--- config.mk ---
export PLATFORM = asap7
export DESIGN_NAME = mc_ctrl
export DESIGN_NICKNAME = d
export VERILOG_FILES = /design/src/rtl/mc_pkg.sv /design/src/rtl/mc_decode.sv /design/src/rtl/mc_ctrl.sv
export SDC_FILE = /design/constraint.sdc
export NUM_CORES = 1
export LEC_CHECK = 0
export ABC_AREA = 1
export BUFFER_PORTS_ARGS = -buffer_cell BUFx2_ASAP7_75t_R
export CORE_UTILIZATION = 44
export CORNER = BC
export DETAILED_ROUTE_END_ITERATION = 8
export PLACE_DENSITY = 0.8
export SYNTH_ARGS = -nofsm -noshare
export SYNTH_HDL_FRONTEND = slang
export SYNTH_SLANG_ARGS = --single-unit
--- constraint.sdc ---
# times in ps, capacitances in fF
create_clock -name clk -period 190 [get_ports clk]
set_input_delay 47.5 -clock clk [delete_from_list [all_inputs] [get_ports clk]]
set_output_delay 47.5 -clock clk [all_outputs]
set_load 2 [all_outputs]
--- src/rtl/mc_pkg.sv ---
// mc_pkg - shared definitions for the multi-cycle MIPS controller.
//
// Holds the FSM state encodings, the opcode/func constants of the supported
// instructions, and the select encodings that the datapath multiplexers
// decode. The select encodings match the single-cycle decoder, so existing
// datapath muxes can import this package unchanged.
//
// No ports (package).

package mc_pkg;

    // FSM state encodings, also visible on the controller's state output
    localparam logic [2:0] ST_FETCH  = 3'd0;
    localparam logic [2:0] ST_DECODE = 3'd1;
    localparam logic [2:0] ST_EXE    = 3'd2;
    localparam logic [2:0] ST_MEM    = 3'd3;
    localparam logic [2:0] ST_WB     = 3'd4;
    localparam logic [2:0] ST_HALT   = 3'd5;

    // Opcodes (IR[31:26])
    localparam logic [5:0] OP_RTYPE   = 6'b000000;
    localparam logic [5:0] OP_BNEZALC = 6'b000001;
    localparam logic [5:0] OP_J       = 6'b000010;
    localparam logic [5:0] OP_JAL     = 6'b000011;
    localparam logic [5:0] OP_BEQ     = 6'b000100;
    localparam logic [5:0] OP_ORI     = 6'b001101;
    localparam logic [5:0] OP_LUI     = 6'b001111;
    localparam logic [5:0] OP_LW      = 6'b100011;
    localparam logic [5:0] OP_SW      = 6'b101011;

    // R-type function codes (IR[5:0])
    localparam logic [5:0] FUNC_ADD = 6'b100000;
    localparam logic [5:0] FUNC_SUB = 6'b100010;
    localparam logic [5:0] FUNC_JR  = 6'b001000;

    // Register destination select
    localparam logic [1:0] REGDST_RT = 2'b00;
    localparam logic [1:0] REGDST_RD = 2'b01;
    localparam logic [1:0] REGDST_RA = 2'b10;

    // ALU B-operand select
    localparam logic [1:0] ALUSRC_REG = 2'b00;
    localparam logic [1:0] ALUSRC_IMM = 2'b01;

    // ALU operation
    localparam logic [2:0] ALU_ADD = 3'b000;
    localparam logic [2:0] ALU_SUB = 3'b001;
    localparam logic [2:0] ALU_OR  = 3'b010;

    // Writeback source select
    localparam logic [1:0] MEMTOREG_ALU = 2'b00;
    localparam logic [1:0] MEMTOREG_DM  = 2'b01;
    localparam logic [1:0] MEMTOREG_PC  = 2'b10;
    localparam logic [1:0] MEMTOREG_LUI = 2'b11;

    // Next-PC select
    localparam logic [1:0] NPC_PC4 = 2'b00;
    localparam logic [1:0] NPC_J   = 2'b01;
    localparam logic [1:0] NPC_BR  = 2'b10;
    localparam logic [1:0] NPC_JR  = 2'b11;

    // Comparator mode
    localparam logic [2:0] CMP_EQ  = 3'b000;
    localparam logic [2:0] CMP_NEZ = 3'b110;

    // One-hot instruction class; all-zero means the instruction is illegal
    typedef struct packed {
        logic add;
        logic sub;
        logic ori;
        logic lw;
        logic sw;
        logic beq;
        logic lui;
        logic jal;
        logic jr;
        logic j;
        logic bnezalc;
    } instr_class_t;

    // Larger of two integers, used to size the shared wait counter
    function automatic int max_int(input int a, input int b);
        return (a > b) ? a : b;
    endfunction

endpackage

--- src/rtl/mc_decode.sv ---
// mc_decode - combinational instruction classifier for mc_ctrl.
//
// Maps the opcode and function fields of the instruction register onto a
// one-hot instruction class and flags anything outside the supported set.
//
// Ports:
//   op       in   6  IR[31:26]
//   func     in   6  IR[5:0], only meaningful for R-type
//   cls      out     one-hot instruction class (mc_pkg::instr_class_t)
//   illegal  out  1  high when op/func is not a supported instruction

import mc_pkg::*;

module mc_decode (
    input  logic [5:0]   op,
    input  logic [5:0]   func,
    output instr_class_t cls,
    output logic         illegal
);

    // Classify the instruction; unknown op or an unknown R-type func leaves
    // every class bit clear, which is exactly the illegal condition.
    always_comb begin
        cls = '0;
        case (op)
            OP_RTYPE: begin
                case (func)
                    FUNC_ADD: cls.add = 1'b1;
                    FUNC_SUB: cls.sub = 1'b1;
                    FUNC_JR:  cls.jr  = 1'b1;
                    default:  ;
                endcase
            end
            OP_BNEZALC: cls.bnezalc = 1'b1;
            OP_J:       cls.j       = 1'b1;
            OP_JAL:     cls.jal     = 1'b1;
            OP_BEQ:     cls.beq     = 1'b1;
            OP_ORI:     cls.ori     = 1'b1;
            OP_LUI:     cls.lui     = 1'b1;
            OP_LW:      cls.lw      = 1'b1;
            OP_SW:      cls.sw      = 1'b1;
            default:    ;
        endcase
    end

    assign illegal = (cls == '0);

endmodule

--- src/rtl/mc_ctrl.sv ---
// mc_ctrl - multi-cycle controller for the MIPS datapath.
//
// Sequences each instruction through FETCH/DECODE/EXE/MEM/WB and drives the
// per-state control strobes as Mealy outputs of state, op, func and cmp_res.
// FETCH and MEM dwell for FETCH_LAT and MEM_LAT cycles respectively.
//
// Configuration macro: MC_ILLEGAL_TRAP_EN
//   defined   - an illegal instruction pulses 'illegal' and parks in HALT
//               until reset
//   undefined - an illegal instruction is retired as a NOP
//
// Ports:
//   clk         in   1  clock, rising edge
//   reset       in   1  asynchronous, active-high
//   op          in   6  IR[31:26]
//   func        in   6  IR[5:0]
//   cmp_res     in   1  comparator result for the current CMPop
//   PCwrite     out  1  PC load enable
//   IRwrite     out  1  instruction register load enable
//   RegDst      out  2  register destination select
//   Regwrite    out  1  GRF write enable
//   EXTop       out  1  immediate extension (1 = sign-extend)
//   ALUsrc      out  2  ALU B source select
//   ALUctrl     out  3  ALU operation
//   Memwrite    out  1  data-memory write enable
//   MemtoReg    out  2  writeback source select
//   NPCop       out  2  next-PC select
//   CMPop       out  3  comparator mode
//   state       out  3  current FSM state
//   instr_done  out  1  pulse on an instruction's last cycle
//   illegal     out  1  pulse when DECODE sees an unsupported op/func

import mc_pkg::*;

module mc_ctrl #(
    parameter int FETCH_LAT = 1,
    parameter int MEM_LAT   = 1
) (
    input  logic       clk,
    input  logic       reset,
    input  logic [5:0] op,
    input  logic [5:0] func,
    input  logic       cmp_res,
    output logic       PCwrite,
    output logic       IRwrite,
    output logic [1:0] RegDst,
    output logic       Regwrite,
    output logic       EXTop,
    output logic [1:0] ALUsrc,
    output logic [2:0] ALUctrl,
    output logic       Memwrite,
    output logic [1:0] MemtoReg,
    output logic [1:0] NPCop,
    output logic [2:0] CMPop,
    output logic [2:0] state,
    output logic       instr_done,
    output logic       illegal
);

    // One counter serves both FETCH and MEM; it must reach the larger latency
    localparam int CW = $clog2(max_int(FETCH_LAT, MEM_LAT) + 1);
    localparam logic [CW-1:0] FETCH_LAST = CW'(FETCH_LAT - 1);
    localparam logic [CW-1:0] MEM_LAST   = CW'(MEM_LAT - 1);

    logic [2:0]    state_q, state_d;
    logic [CW-1:0] cnt_q, cnt_d;

    instr_class_t  cls;
    logic          dec_illegal;

    logic       pcwrite_c, irwrite_c, regwrite_c, extop_c, memwrite_c;
    logic       done_c, illegal_c;
    logic [1:0] regdst_c, alusrc_c, memtoreg_c, npcop_c;
    logic [2:0] aluctrl_c, cmpop_c;

    mc_decode u_decode (
        .op      (op),
        .func    (func),
        .cls     (cls),
        .illegal (dec_illegal)
    );

    // State and wait-counter registers. An asynchronous reset returns to
    // FETCH immediately, abandoning any instruction in flight.
    always_ff @(posedge clk or posedge reset) begin
        if (reset) begin
            state_q <= ST_FETCH;
            cnt_q   <= '0;
        end else begin
            state_q <= state_d;
            cnt_q   <= cnt_d;
        end
    end

    // Next-state and Mealy output logic. The datapath selects depend only
    // on the instruction class and are driven in every state from DECODE
    // through WB so the datapath sees stable operands for the whole
    // instruction; write enables are gated by state below. The counter
    // defaults to zero so it clears on every state change, and only
    // increments while a dwelling state has not reached its last cycle.
    always_comb begin
        state_d    = state_q;
        cnt_d      = '0;
        pcwrite_c  = 1'b0;
        irwrite_c  = 1'b0;
        regwrite_c = 1'b0;
        memwrite_c = 1'b0;
        done_c     = 1'b0;
        illegal_c  = 1'b0;
        extop_c    = 1'b0;
        regdst_c   = REGDST_RT;
        alusrc_c   = ALUSRC_REG;
        aluctrl_c  = ALU_ADD;
        memtoreg_c = MEMTOREG_ALU;
        npcop_c    = NPC_PC4;
        cmpop_c    = CMP_EQ;

        if (state_q == ST_DECODE || state_q == ST_EXE ||
            state_q == ST_MEM    || state_q == ST_WB) begin
            if (cls.add) begin
                regdst_c  = REGDST_RD;
                aluctrl_c = ALU_ADD;
            end
            if (cls.sub) begin
                regdst_c  = REGDST_RD;
                aluctrl_c = ALU_SUB;
            end
            if (cls.ori) begin
                regdst_c  = REGDST_RT;
                alusrc_c  = ALUSRC_IMM;
                aluctrl_c = ALU_OR;
            end
            if (cls.lui) begin
                regdst_c   = REGDST_RT;
                memtoreg_c = MEMTOREG_LUI;
            end
            if (cls.lw || cls.sw) begin
                extop_c   = 1'b1;
                alusrc_c  = ALUSRC_IMM;
                aluctrl_c = ALU_ADD;
            end
            if (cls.lw) begin
                regdst_c   = REGDST_RT;
                memtoreg_c = MEMTOREG_DM;
            end
            if (cls.jal || cls.bnezalc) begin
                regdst_c   = REGDST_RA;
                memtoreg_c = MEMTOREG_PC;
            end
            if (cls.bnezalc) begin
                cmpop_c = CMP_NEZ;
            end
        end

        case (state_q)
            ST_FETCH: begin
                if (cnt_q == FETCH_LAST) begin
                    irwrite_c = 1'b1;
                    pcwrite_c = 1'b1;
                    npcop_c   = NPC_PC4;
                    state_d   = ST_DECODE;
                end else begin
                    cnt_d = cnt_q + CW'(1);
                end
            end

            ST_DECODE: begin
                if (cls.j || cls.jal || cls.jr) begin
                    pcwrite_c  = 1'b1;
                    npcop_c    = cls.jr ? NPC_JR : NPC_J;
                    regwrite_c = cls.jal;
                    done_c     = 1'b1;
                    state_d    = ST_FETCH;
                end else if (cls.beq || cls.bnezalc) begin
                    // The link write for bnezalc only happens when taken
                    pcwrite_c  = cmp_res;
                    npcop_c    = NPC_BR;
                    regwrite_c = cls.bnezalc & cmp_res;
                    done_c     = 1'b1;
                    state_d    = ST_FETCH;
                end else if (dec_illegal) begin
                    illegal_c = 1'b1;
`ifdef MC_ILLEGAL_TRAP_EN
                    state_d   = ST_HALT;
`else
                    done_c    = 1'b1;
                    state_d   = ST_FETCH;
`endif
                end else begin
                    state_d = ST_EXE;
                end
            end

            ST_EXE: begin
                state_d = (cls.lw || cls.sw) ? ST_MEM : ST_WB;
            end

            ST_MEM: begin
                // A store writes once, on the first memory cycle only
                memwrite_c = cls.sw && (cnt_q == '0);
                if (cnt_q == MEM_LAST) begin
                    if (cls.sw) begin
                        done_c  = 1'b1;
                        state_d = ST_FETCH;
                    end else begin
                        state_d = ST_WB;
                    end
                end else begin
                    cnt_d = cnt_q + CW'(1);
                end
            end

            ST_WB: begin
                regwrite_c = 1'b1;
                done_c     = 1'b1;
                state_d    = ST_FETCH;
            end

            ST_HALT: begin
`ifdef MC_ILLEGAL_TRAP_EN
                state_d = ST_HALT;
`else
                state_d = ST_FETCH;
`endif
            end

            default: state_d = ST_FETCH;
        endcase
    end

    // Outputs are forced low while reset is held; without this FETCH would
    // present IRwrite/PCwrite on its final cycle even during reset.
    assign PCwrite    = pcwrite_c  & ~reset;
    assign IRwrite    = irwrite_c  & ~reset;
    assign Regwrite   = regwrite_c & ~reset;
    assign EXTop      = extop_c    & ~reset;
    assign Memwrite   = memwrite_c & ~reset;
    assign instr_done = done_c     & ~reset;
    assign illegal    = illegal_c  & ~reset;
    assign RegDst     = reset ? 2'b00  : regdst_c;
    assign ALUsrc     = reset ? 2'b00  : alusrc_c;
    assign ALUctrl    = reset ? 3'b000 : aluctrl_c;
    assign MemtoReg   = reset ? 2'b00  : memtoreg_c;
    assign NPCop      = reset ? 2'b00  : npcop_c;
    assign CMPop      = reset ? 3'b000 : cmpop_c;
    assign state      = state_q;

endmodule
==> out/metrics.csv, run 1 <==
stage,metric,value,unit
worst_setup_path,Crit path largest cell delay,49,ps
placement,hpwl dp,240,um
timing,Final period util,1.17,
timing,FMAX,4500,MHz
route,drt wl/cell,1.32,um
route,ANT nets after route,0,
yosys,Yosys warning count,1,
clocking,Clock Tree Root,BUFx2,
placement,port bufs,35,
worst_setup_path,critical path required time,143,ps
clocking,Post-CTS Hold Fix Bufs,0,
finish,Final Net Count,189,
grt,Total GRT Usage,0.0707,
worst_setup_path,Crit Path Max Fanout,5,
grt,via count of the first global-routing pass,1132,
worst_setup_path,kind of critical path,register to output pin,
run,# Max-Cap Violations,0,
finish,Final Util,0.759,
yosys,"Cell Area, Synth",11.6,sq um
timing,clk_skew,1.41,ps
route,vias,1144,
worst_setup_path,cells on worst reg2reg path,5,
timing,Final WS setup,-32.3,ps
floorplanning,initial core utilization,0.472,
route,drt pass-1 iters,1,
worst_setup_path,Crit. Startpoint,state[0],
floorplanning,Core Area,24.7,sq um
worst_setup_path,worst path bufs/invs,4,
timing,final setup vio count,18,
grt,first-pass GRT wire length,463,um
floorplanning,Die Wd,7.14,um
floorplanning,die area,51.0,sq um
clocking,CTS max path bufs,2,
route,Post-Route WL,275,um
outcome,status,"complete, but fails checks",
clocking,clk sink count,3,
worst_setup_path,RR Startpoint,state[2],
route,DRC Markers,0,
grt,largest net degree at the start of global routing,10,
timing,min cycle time layout,222,ps
placement,routability cong.,0.463,
pwr,Power Density,15300,nW/um^2
grt,M3 usage,0.157,
finish,Largest register FFs,3,
finish,Area Overhead vs Synth,60.9,%
yosys,"FF+latch count, synth",3,
placement,Post-Place Cell Area,17.2,sq um
finish,"commonest non-fill, non-tap cell in the layout",BUFx3,
timing,Worst Tran Pin Value,36.3,ps
yosys,register area share after synthesis,0.0977,
worst_setup_path,CP Cell Sequence,"BUFx3, INVx3, AND3x4, AND2x4, INVx4, OAI21x1, BUFx3",
yosys,Mapped Avg Cell Area,0.107,sq um
worst_setup_path,cell family with most CP delay,buffers and inverters,
placement,"worst slack, placed",-29.8,ps
finish,antenna diode count,0,
timing,max-slew violations,0,
timing,RSZ-0062 raised after global routing,true,
hold_path,min-delay worst type,input port to async pin,
worst_setup_path,CP arrival,175,ps
yosys,number of distinct library cells after synthesis,25,
finish,Filler cells,132,
timing,max_slew headroom,0.887,
timing,Final Hold Viols,0,
grt,GR Overflow Total,0,
finish,"top library cells by usage in the layout, fill and taps aside","BUFx3 (35), BUFx2 (21), NOR2x1 (18)",
floorplanning,Cell Rows,18,
clocking,"Clk pin slew, worst setup/hold paths",8,ps
pwr,VDD IR max,0.00860,V
clocking,number of H-tree levels,1,
grt,busiest metal layer after global routing,M3,
pwr,Static Leak,13.6,nW
yosys,Post-Synthesis Cells,109,
grt,GR Util M4,0.0232,
outcome,failing checks,negative setup slack,
clocking,CTS buffer count,3,
floorplanning,IO Pins,39,
floorplanning,Die Y,7.14,um
finish,share of layout cells above drive strength 1,0.549,
worst_setup_path,"most used cell, CP",BUFx3,
route,DR vias/cell,5.47,
worst_setup_path,Levels on crit path,7,
clocking,clock latency on the worst-skew pair,26,ps
route,initial DRC count,0,
pwr,total power draw,0.287,mW
worst_setup_path,Worst Setup Start Kind,register,
worst_setup_path,Crit-path slowest cell,DFFASRHQNx1,
timing,Hold WS,38.4,ps
clocking,CTS tree,done,
worst_setup_path,Critical Path Sink Type,output pin,
grt,M2 Use GR,0.128,
finish,Final Cell Area,18.7,sq um
-- synth_stat cells --
cell | n | area share
AND2x2 | 6 | 0.045
AND2x4 | 2 | 0.025
AND3x1 | 10 | 0.075
AND3x4 | 1 | 0.018
AO21x1 | 3 | 0.023
AOI21x1 | 4 | 0.040
BUFx2 | 4 | 0.025
DFFASRHQNx1 | 3 | 0.098
INVx1 | 13 | 0.049
INVx2 | 1 | 0.0050
INVx3 | 1 | 0.0063
INVx4 | 3 | 0.023
NAND2x1 | 11 | 0.083
NAND2x2 | 3 | 0.038
NAND3x1 | 6 | 0.083
NAND3x2 | 2 | 0.050
NOR2x1 | 18 | 0.14
NOR2x2 | 6 | 0.075
OA211x2 | 1 | 0.010
OA21x2 | 1 | 0.0088
OAI21x1 | 6 | 0.060
OR4x1 | 1 | 0.0088
OR5x1 | 1 | 0.010
TIEHIx1 | 1 | 0.0038
TIELOx1 | 1 | 0.0038
-- power by group --
part	leakage, nW	internal (mW)	switching [mW]
clock network	0.174	0.0275	0.0136
registers	0.318	0.0248	0.00630
logic	13.2	0.109	0.106
-- routing by layer --
layer,routed length (um),share of wire
M2,87,0.32
M3,148,0.54
M4,20,0.073
M5,18,0.065
M6,0,0
M7,0,0
-- layout make-up --
cell class                      count  area [sq um]  share of cell area
Inverter                           18          1.01              0.0537
Timing Repair Buffer               59          5.26               0.281
Tie cell                            6         0.262              0.0140
Clock buffer                        4         0.292              0.0156
Multi-Input combinational cell     83          9.71               0.519
Tap cell                           36          1.05              0.0561
Sequential cell                     3          1.14              0.0607
-- worst paths after layout --
path,endpoint,slack (ps)
min,state[0],38
max,instr_done,-32
max reg2reg,state[1],40
min reg2reg,state[2],72
min in group clk,state[1],59
max in group asynchronous,state[1],135
-- worst min-delay path: cells and delay by family --
kind | cells | cell delay, ps
buffers and inverters | 3 | 36
-- metrics by stage --
step	instances	TNS (ps)
after floorplan	113	-11.9
after global placement	203	-250
after detailed placement	203	-276
after CTS	208	-398
after global routing	209	-481
final	209	-417
-- logic make-up after synthesis --
logic type             count (synthesis)  synth area share
and+or+nand+nor                       67             0.645
buffers and inverters                 22             0.108
AOI/OAI and AO/OA                     15             0.142
DFF                                    3            0.0977
other                                  2           0.00752
-- repair_timing --
action,CTS,global route
pin swaps,7,6
setup buffers,1,1
gates cloned,0,1
setup endpoints to repair,18,19
resized for setup,32,4
(Power assumes the default switching activity.)
==> run 2, diff against run 1 <==
--- a/config.mk
+++ b/config.mk
@@ -6,7 +6,7 @@
 export NUM_CORES = 1
 export LEC_CHECK = 0
 export ABC_AREA = 1
-export BUFFER_PORTS_ARGS = -buffer_cell BUFx2_ASAP7_75t_R
+export BUFFER_PORTS_ARGS = -buffer_cell BUFx4_ASAP7_75t_R
 export CORE_UTILIZATION = 44
 export CORNER = BC
 export DETAILED_ROUTE_END_ITERATION = 8
==> run 2 against run 1 <==
  * The flow still finishes with violations (negative setup slack)
  * Routed wire length increased by 0.73%
  * Sequential cell count unchanged
  * Count of clock-buffer cells in the layout unchanged
  * Cell count unchanged
  * Hold slack improved by 4.3 ps
  * Die area unchanged
  * Design area increased by 5.7%
  * Register-to-register slack about the same
==> out/metrics.csv, run 2 (synthesis results as in run 1) <==
stage,metric,value,unit,change
route,drt pass-1 iters,2,,+1
timing,Worst Tran Pin Value,41.4,ps,+5.16 ps
route,drt wl/cell,1.33,um,+0.73%
timing,Final period util,1.18,,+0.0102
floorplanning,die area,51.0,sq um,unchanged
timing,Final Hold Viols,0,,unchanged
finish,Final Cell Area,19.8,sq um,+5.7%
timing,FMAX,4460,MHz,-0.87%
clocking,number of H-tree levels,1,,unchanged
route,initial DRC count,12,,+12
timing,RSZ-0062 raised after global routing,true,,
timing,Final WS setup,-34.2,ps,-1.94 ps
clocking,CTS max path bufs,2,,unchanged
clocking,clk sink count,3,,unchanged
route,DRC Markers,0,,unchanged
clocking,clock latency on the worst-skew pair,26,ps,about the same
grt,first-pass GRT wire length,463,um,unchanged
timing,min cycle time layout,224,ps,+1.94 ps
worst_setup_path,Worst Setup Start Kind,register,,
outcome,status,"complete, but fails checks",,
route,DR vias/cell,5.26,,-3.9%
placement,"worst slack, placed",-31.9,ps,-2.11 ps
grt,M2 Use GR,0.132,,+0.00372
worst_setup_path,Crit-path slowest cell,DFFASRHQNx1,,
worst_setup_path,"most used cell, CP",NOR2x2,,
worst_setup_path,Crit Path Max Fanout,4,,-1
route,vias,1099,,-3.9%
pwr,Static Leak,15.0,nW,+9.9%
grt,GR Overflow Total,0,,unchanged
route,Post-Route WL,277,um,+0.73%
timing,final setup vio count,18,,unchanged
grt,largest net degree at the start of global routing,10,,unchanged
worst_setup_path,kind of critical path,register to output pin,,
grt,M3 usage,0.148,,-0.00943
outcome,failing checks,negative setup slack,,
floorplanning,Cell Rows,18,,unchanged
finish,"top library cells by usage in the layout, fill and taps aside","BUFx3 (23), BUFx4 (18), NOR2x1 (16)",,
clocking,Post-CTS Hold Fix Bufs,0,,unchanged
worst_setup_path,critical path required time,143,ps,about the same
timing,max_slew headroom,0.871,,-0.0161
floorplanning,initial core utilization,0.472,,unchanged
finish,Largest register FFs,3,,unchanged
route,ANT nets after route,0,,unchanged
floorplanning,Die Y,7.14,um,unchanged
floorplanning,Die Wd,7.14,um,unchanged
pwr,total power draw,0.307,mW,+7.1%
finish,Area Overhead vs Synth,70.0,%,
worst_setup_path,CP arrival,177,ps,+2 ps
floorplanning,Core Area,24.7,sq um,unchanged
worst_setup_path,CP Cell Sequence,"AND2x4, NOR2x2, OAI21x1, BUFx3, NOR2x2, AO21x1, BUFx4f",,
worst_setup_path,Critical Path Sink Type,output pin,,
floorplanning,IO Pins,39,,unchanged
finish,antenna diode count,0,,unchanged
timing,max-slew violations,0,,unchanged
finish,"commonest non-fill, non-tap cell in the layout",BUFx3,,
placement,port bufs,35,,unchanged
clocking,CTS tree,done,,
timing,clk_skew,1.18,ps,-0.228 ps
clocking,Clock Tree Root,BUFx2,,
placement,routability cong.,0.466,,+0.84%
pwr,VDD IR max,0.0106,V,+24%
pwr,Power Density,15500,nW/um^2,+1.4%
placement,Post-Place Cell Area,18.1,sq um,+5.4%
finish,Final Net Count,189,,unchanged
finish,share of layout cells above drive strength 1,0.561,,+0.0116
clocking,CTS buffer count,3,,unchanged
grt,GR Util M4,0.0223,,-0.000827
run,# Max-Cap Violations,0,,unchanged
finish,Final Util,0.802,,+0.0431
grt,via count of the first global-routing pass,1161,,+2.6%
clocking,"Clk pin slew, worst setup/hold paths",8,ps,about the same
hold_path,min-delay worst type,input port to async pin,,
grt,Total GRT Usage,0.0704,,-0.000288
placement,hpwl dp,234,um,-2.6%
grt,busiest metal layer after global routing,M3,,
worst_setup_path,Crit path largest cell delay,48,ps,about the same
[run 2: cell count changes in the layout (fill, tap and decap cells not counted), sizes merged]
cell,change
BUF,+1
NOR2,-1
[run 2: power breakdown]
part | leakage, nW | internal (mW) | switching (mW)
Sequential | 0.318 | 0.0247 | 0.00628
Combinational | 14.5 | 0.125 | 0.109
Clock | 0.174 | 0.0275 | 0.0144
Total | 15.0 | 0.177 | 0.130
[run 2: what timing repair did]
item / CTS / global route
endpoints found under the setup margin: 18 / 19
gates resized for setup: 28 / 8
hold endpoints to repair: 0 / 0
setup buffers: 2 / 2
pin swaps: 9 / 3
[run 2: worst paths after layout]
check,endpoint,startpoint,cells after the start,slack [ps]
max,ALUsrc[0],state[1],7,-34
min,state[0],reset,3,43
max reg2reg,state[1],state[2],5,40
min reg2reg,state[0],state[1],2,72
max in group asynchronous,state[1],reset,3,132
min in group clk,state[1],op[2],3,50
[run 2: layout make-up]
type / count / area, sq um
tap: 36 / 1.05
tie: 6 / 0.262
inverter: 18 / 1.01
timing repair buffer: 60 / 6.36
multi-input combinational: 82 / 9.68
clock buffer: 4 / 0.292
fill: 129 / 4.88
sequential: 3 / 1.14
[run 2: critical path: cells and delay by family (launching register included)]
family	cells	cell delay [ps]
compound gates	2	34
simple gates	3	34
flops	1	48
buf+inv	2	33
[run 2: stage by stage]
stage          hold WS [ps]  setup TNS [ps]  std cells
6_report               42.7            -466        209
3_3_place_gp           68.5            -311        202
2_1_floorplan          37.9           -11.9        113
3_5_place_dp           68.5            -333        202
5_1_grt                41.8            -580        209
4_1_cts                41.8            -459        208
[run 2: metal layers]
| metal | vias up | wire, um |
|---|---|---|
| M7 | - | 0 |
| M6 | 0 | 0 |
| M5 | 0 | 26 |
| M4 | 26 | 18 |
| M3 | 54 | 136 |
| M2 | 557 | 95 |
| M1 | 462 | - |
==> run 3, diff against run 2 <==
--- a/config.mk
+++ b/config.mk
@@ -5,12 +5,11 @@
 export SDC_FILE = /design/constraint.sdc
 export NUM_CORES = 1
 export LEC_CHECK = 0
-export ABC_AREA = 1
 export BUFFER_PORTS_ARGS = -buffer_cell BUFx4_ASAP7_75t_R
-export CORE_UTILIZATION = 44
+export CORE_UTILIZATION = 39
 export CORNER = BC
 export DETAILED_ROUTE_END_ITERATION = 8
-export PLACE_DENSITY = 0.8
+export PLACE_DENSITY = 0.79
 export SYNTH_ARGS = -nofsm -noshare
 export SYNTH_HDL_FRONTEND = slang
 export SYNTH_SLANG_ARGS = --single-unit
==> constraint.sdc (replaced) <==
# times in ps, capacitances in fF
create_clock -name clk -period 190 [get_ports clk]
set_input_delay 9.5 -clock clk [delete_from_list [all_inputs] [get_ports clk]]
set_output_delay 9.5 -clock clk [all_outputs]
set_load 2 [all_outputs]
==> run 3 against run 2 <==
  * Hold slack lost 40 ps
  * Design area shrank 32%
  * Largest power group unchanged
  * The run still ends with negative setup slack unresolved
  * Highest routed layer unchanged
  * Sequential power shrank 11%
  * Sequential share of layout area grew 2.7 points
  * Maximum frequency grew 16%
  * Synthesized cell count shrank 27%
  * Sequential cell count is the same
==> out/metrics.csv, run 3 <==
stage,metric,value,unit,change
timing,clk_skew,0.878,ps,-0.299 ps
floorplanning,Core Area,19.4,sq um,-22%
yosys,Post-Synthesis Cells,80,,-27%
worst_setup_path,kind of critical path,register to output pin,,
finish,Largest register FFs,3,,unchanged
finish,Filler cells,132,,+2.3%
pwr,Gate power share,0.725,,-0.037
timing,RSZ-0062 raised after global routing,true,,
outcome,status,"complete, but fails checks",,
hold_path,min-delay worst type,input port to async pin,,
clocking,CTS tree,done,,
grt,GR Overflow Total,0,,unchanged
worst_setup_path,cells on worst reg2reg path,5,,unchanged
placement,routability cong.,0.470,,+0.79%
pwr,Internal Pwr Total,0.154,mW,-13%
yosys,number of distinct library cells after synthesis,24,,-4.0%
floorplanning,IO Pins,39,,unchanged
route,DRT M2 WL,73,um,-23%
placement,port bufs,35,,unchanged
timing,Final Hold Viols,0,,unchanged
timing,min cycle time layout,193,ps,-31.6 ps
yosys,post-synth top area share,0.143,,+0.00726
placement,hpwl dp,195,um,-17%
yosys,cell taking the most area after synthesis,DFFASRHQNx1,,
grt,M2 Use GR,0.133,,+0.00100
grt,Total GRT Usage,0.0677,,-0.00273
timing,Worst Tran Pin Value,39.2,ps,-2.20 ps
worst_setup_path,CP arrival,183,ps,+6 ps
worst_setup_path,Worst Setup Start Kind,register,,
run,# Max-Cap Violations,0,,unchanged
yosys,asr flop ratio synth,1.00,,unchanged
timing,max-slew violations,0,,unchanged
clocking,CTS max path bufs,2,,unchanged
worst_setup_path,Critical Path Sink Type,output pin,,
worst_setup_path,Crit Path Max Fanout,5,,+1
pwr,Sw Ratio,0.375,,-0.0476
route,M3 wire length,111,um,-18%
outcome,failing checks,negative setup slack,,
floorplanning,Die Wd,6.52,um,-8.7%
floorplanning,Cell Rows,16,,-2
pwr,Power Density,18300,nW/um^2,+18%
clocking,"Clk pin slew, worst setup/hold paths",7,ps,about the same
pwr,Psw,0.0923,mW,-29%
grt,largest net degree at the start of global routing,12,,+2
yosys,largest cells by area after synthesis,"DFFASRHQNx1 (14%), AND2x2 (9.9%), AND3x1 (8.8%)",,
finish,antenna diode count,0,,unchanged
route,DRC Markers,0,,unchanged
route,ANT nets after route,0,,unchanged
yosys,"FF+latch count, synth",3,,unchanged
yosys,Synth Flop Type,DFFASRHQNx1,,
timing,Final period util,1.01,,-0.166
grt,via count of the first global-routing pass,868,,-25%
pwr,part of the power in registers,0.113,,+0.012
timing,FMAX,5190,MHz,+16%
route,drt pass-1 iters,2,,unchanged
worst_setup_path,critical path required time,181,ps,+38 ps
finish,Final Net Count,140,,-26%
pwr,Static Leak,9.05,nW,-40%
finish,register area,1.14,sq um,unchanged
finish,"commonest non-fill, non-tap cell in the layout",BUFx4,,
worst_setup_path,FF-to-FF End,state[1],,
floorplanning,initial core utilization,0.412,,-0.0598
clocking,Post-CTS Hold Fix Bufs,0,,unchanged
route,initial DRC count,17,,+5
floorplanning,die area,42.5,sq um,-17%
yosys,Mapped Avg Cell Area,0.0997,sq um,-6.6%
timing,max_slew headroom,0.877,,+0.00687
route,vias,909,,-17%
grt,busiest metal layer after global routing,M3,,
pwr,VDD IR max,0.00571,V,-46%
clocking,clock latency on the worst-skew pair,25,ps,about the same
clocking,Clock Tree Root,BUFx2,,
finish,Multi-input gate area,5.80,sq um,-40%
floorplanning,Die Y,6.52,um,-8.7%
route,M4 routed WL,32,um,+78%
finish,Layout Cells excl Fill,156,,-25%
clocking,number of H-tree levels,1,,unchanged
finish,"top library cells by usage in the layout, fill and taps aside","BUFx4 (31), INVx1 (12), AND2x2 (9)",,
yosys,top-count cell post-synth,INVx1,,
worst_setup_path,Crit. Startpoint,state[0],,
yosys,Yosys warning count,1,,unchanged
route,DR vias/cell,5.83,,+11%
placement,placed cell count,149,,-26%
grt,GR Util M4,0.0260,,+0.00367
timing,final setup vio count,3,,-15
grt,first-pass GRT wire length,373,um,-19%
worst_setup_path,crit path to,ALUsrc[0],,
timing,Final WS setup,-2.62,ps,+31.6 ps
worst_setup_path,R2R setup slack,55,ps,+15 ps
pwr,total power draw,0.246,mW,-20%
pwr,clock share of power,0.162,,+0.025
yosys,register area share after synthesis,0.143,,+0.0449
yosys,"Cell Area, Synth",7.98,sq um,-31%
worst_setup_path,RR Startpoint,state[0],,
finish,share of layout cells above drive strength 1,0.540,,-0.0204
yosys,synth cell count leaders,"INVx1 (13), AND2x2 (9), AND3x1 (8), BUFx2 (6)",,
clocking,CTS buffer count,3,,unchanged
route,drt wl/cell,1.49,um,+12%
finish,Area Overhead vs Synth,68.0,%,
clocking,clk sink count,3,,unchanged
grt,M3 usage,0.138,,-0.00950
route,Post-Route WL,232,um,-16%
placement,"worst slack, placed",4.69,ps,+36.6 ps
[run 3: layout make-up]
cell class              instances  area share
multi-input cells              56       0.433
repair buffers                 42       0.328
flip-flops and latches          3      0.0849
tie cells                       6      0.0196
well taps                      32      0.0696
clock buffers                   4      0.0218
inverters                      13      0.0435
[run 3: power by group through the flow]
stage	Clock [mW]	Sequential, mW	Combinational (mW)
2_1_floorplan	0	0.0333	0.0872
3_3_place_gp	0	0.0278	0.147
3_5_place_dp	0	0.0278	0.147
4_1_cts	0.0398	0.0276	0.165
5_1_grt	0.0425	0.0279	0.186
6_report	0.0399	0.0277	0.178
[run 3: metal layers]
| layer | share of wire | up-vias |
|---|---|---|
| M1 | - | 360 |
| M2 | 0.31 | 438 |
| M3 | 0.48 | 91 |
| M4 | 0.14 | 20 |
| M5 | 0.069 | 0 |
| M6 | 0 | 0 |
| M7 | 0 | - |
[run 3: critical path, stage by stage (launching register included)]
cell and delay [ps]:
DFFASRHQNx1 41, AND2x2 20, XNOR2x2 30, NOR2x2 12, AND4x1 25, OR2x2 16
BUFx6f 12
[run 3: metrics by stage]
stage	TNS, ps	hold slack, ps	util	cell area [sq um]
2_1_floorplan	0	7.17	-	8.15
3_3_place_gp	0	28.4	0.649	12.6
3_5_place_dp	0	28.3	0.649	12.6
4_1_cts	-8.98	1.11	0.678	13.1
5_1_grt	-24.1	2.31	0.692	13.4
6_report	-5.68	2.29	0.692	13.4
[run 3: logic make-up after synthesis]
family                 synth area share
XOR/XNOR                         0.0402
other                            0.0110
buffers and inverters             0.126
flip-flops                        0.143
AND/OR/NAND/NOR                   0.497
AO/OA/AOI/OAI                     0.183
[run 3: how the worst min path moves through the flow]
stage / slack [ps] / from / cells past startpoint / to
after CTS: 1 / reset / 2 / state[2]
final: 2 / reset / 2 / state[2]
after global placement: 28 / reset / 2 / state[2]
after detailed placement: 28 / reset / 2 / state[2]
after floorplan: 7 / reset / 1 / state[0]
after global routing: 2 / reset / 2 / state[2]
[run 3: what timing repair did]
action,in CTS,in global routing
pin swaps,3,6
resized for setup,3,7
setup endpoints to repair,5,5
setup buffers,2,1
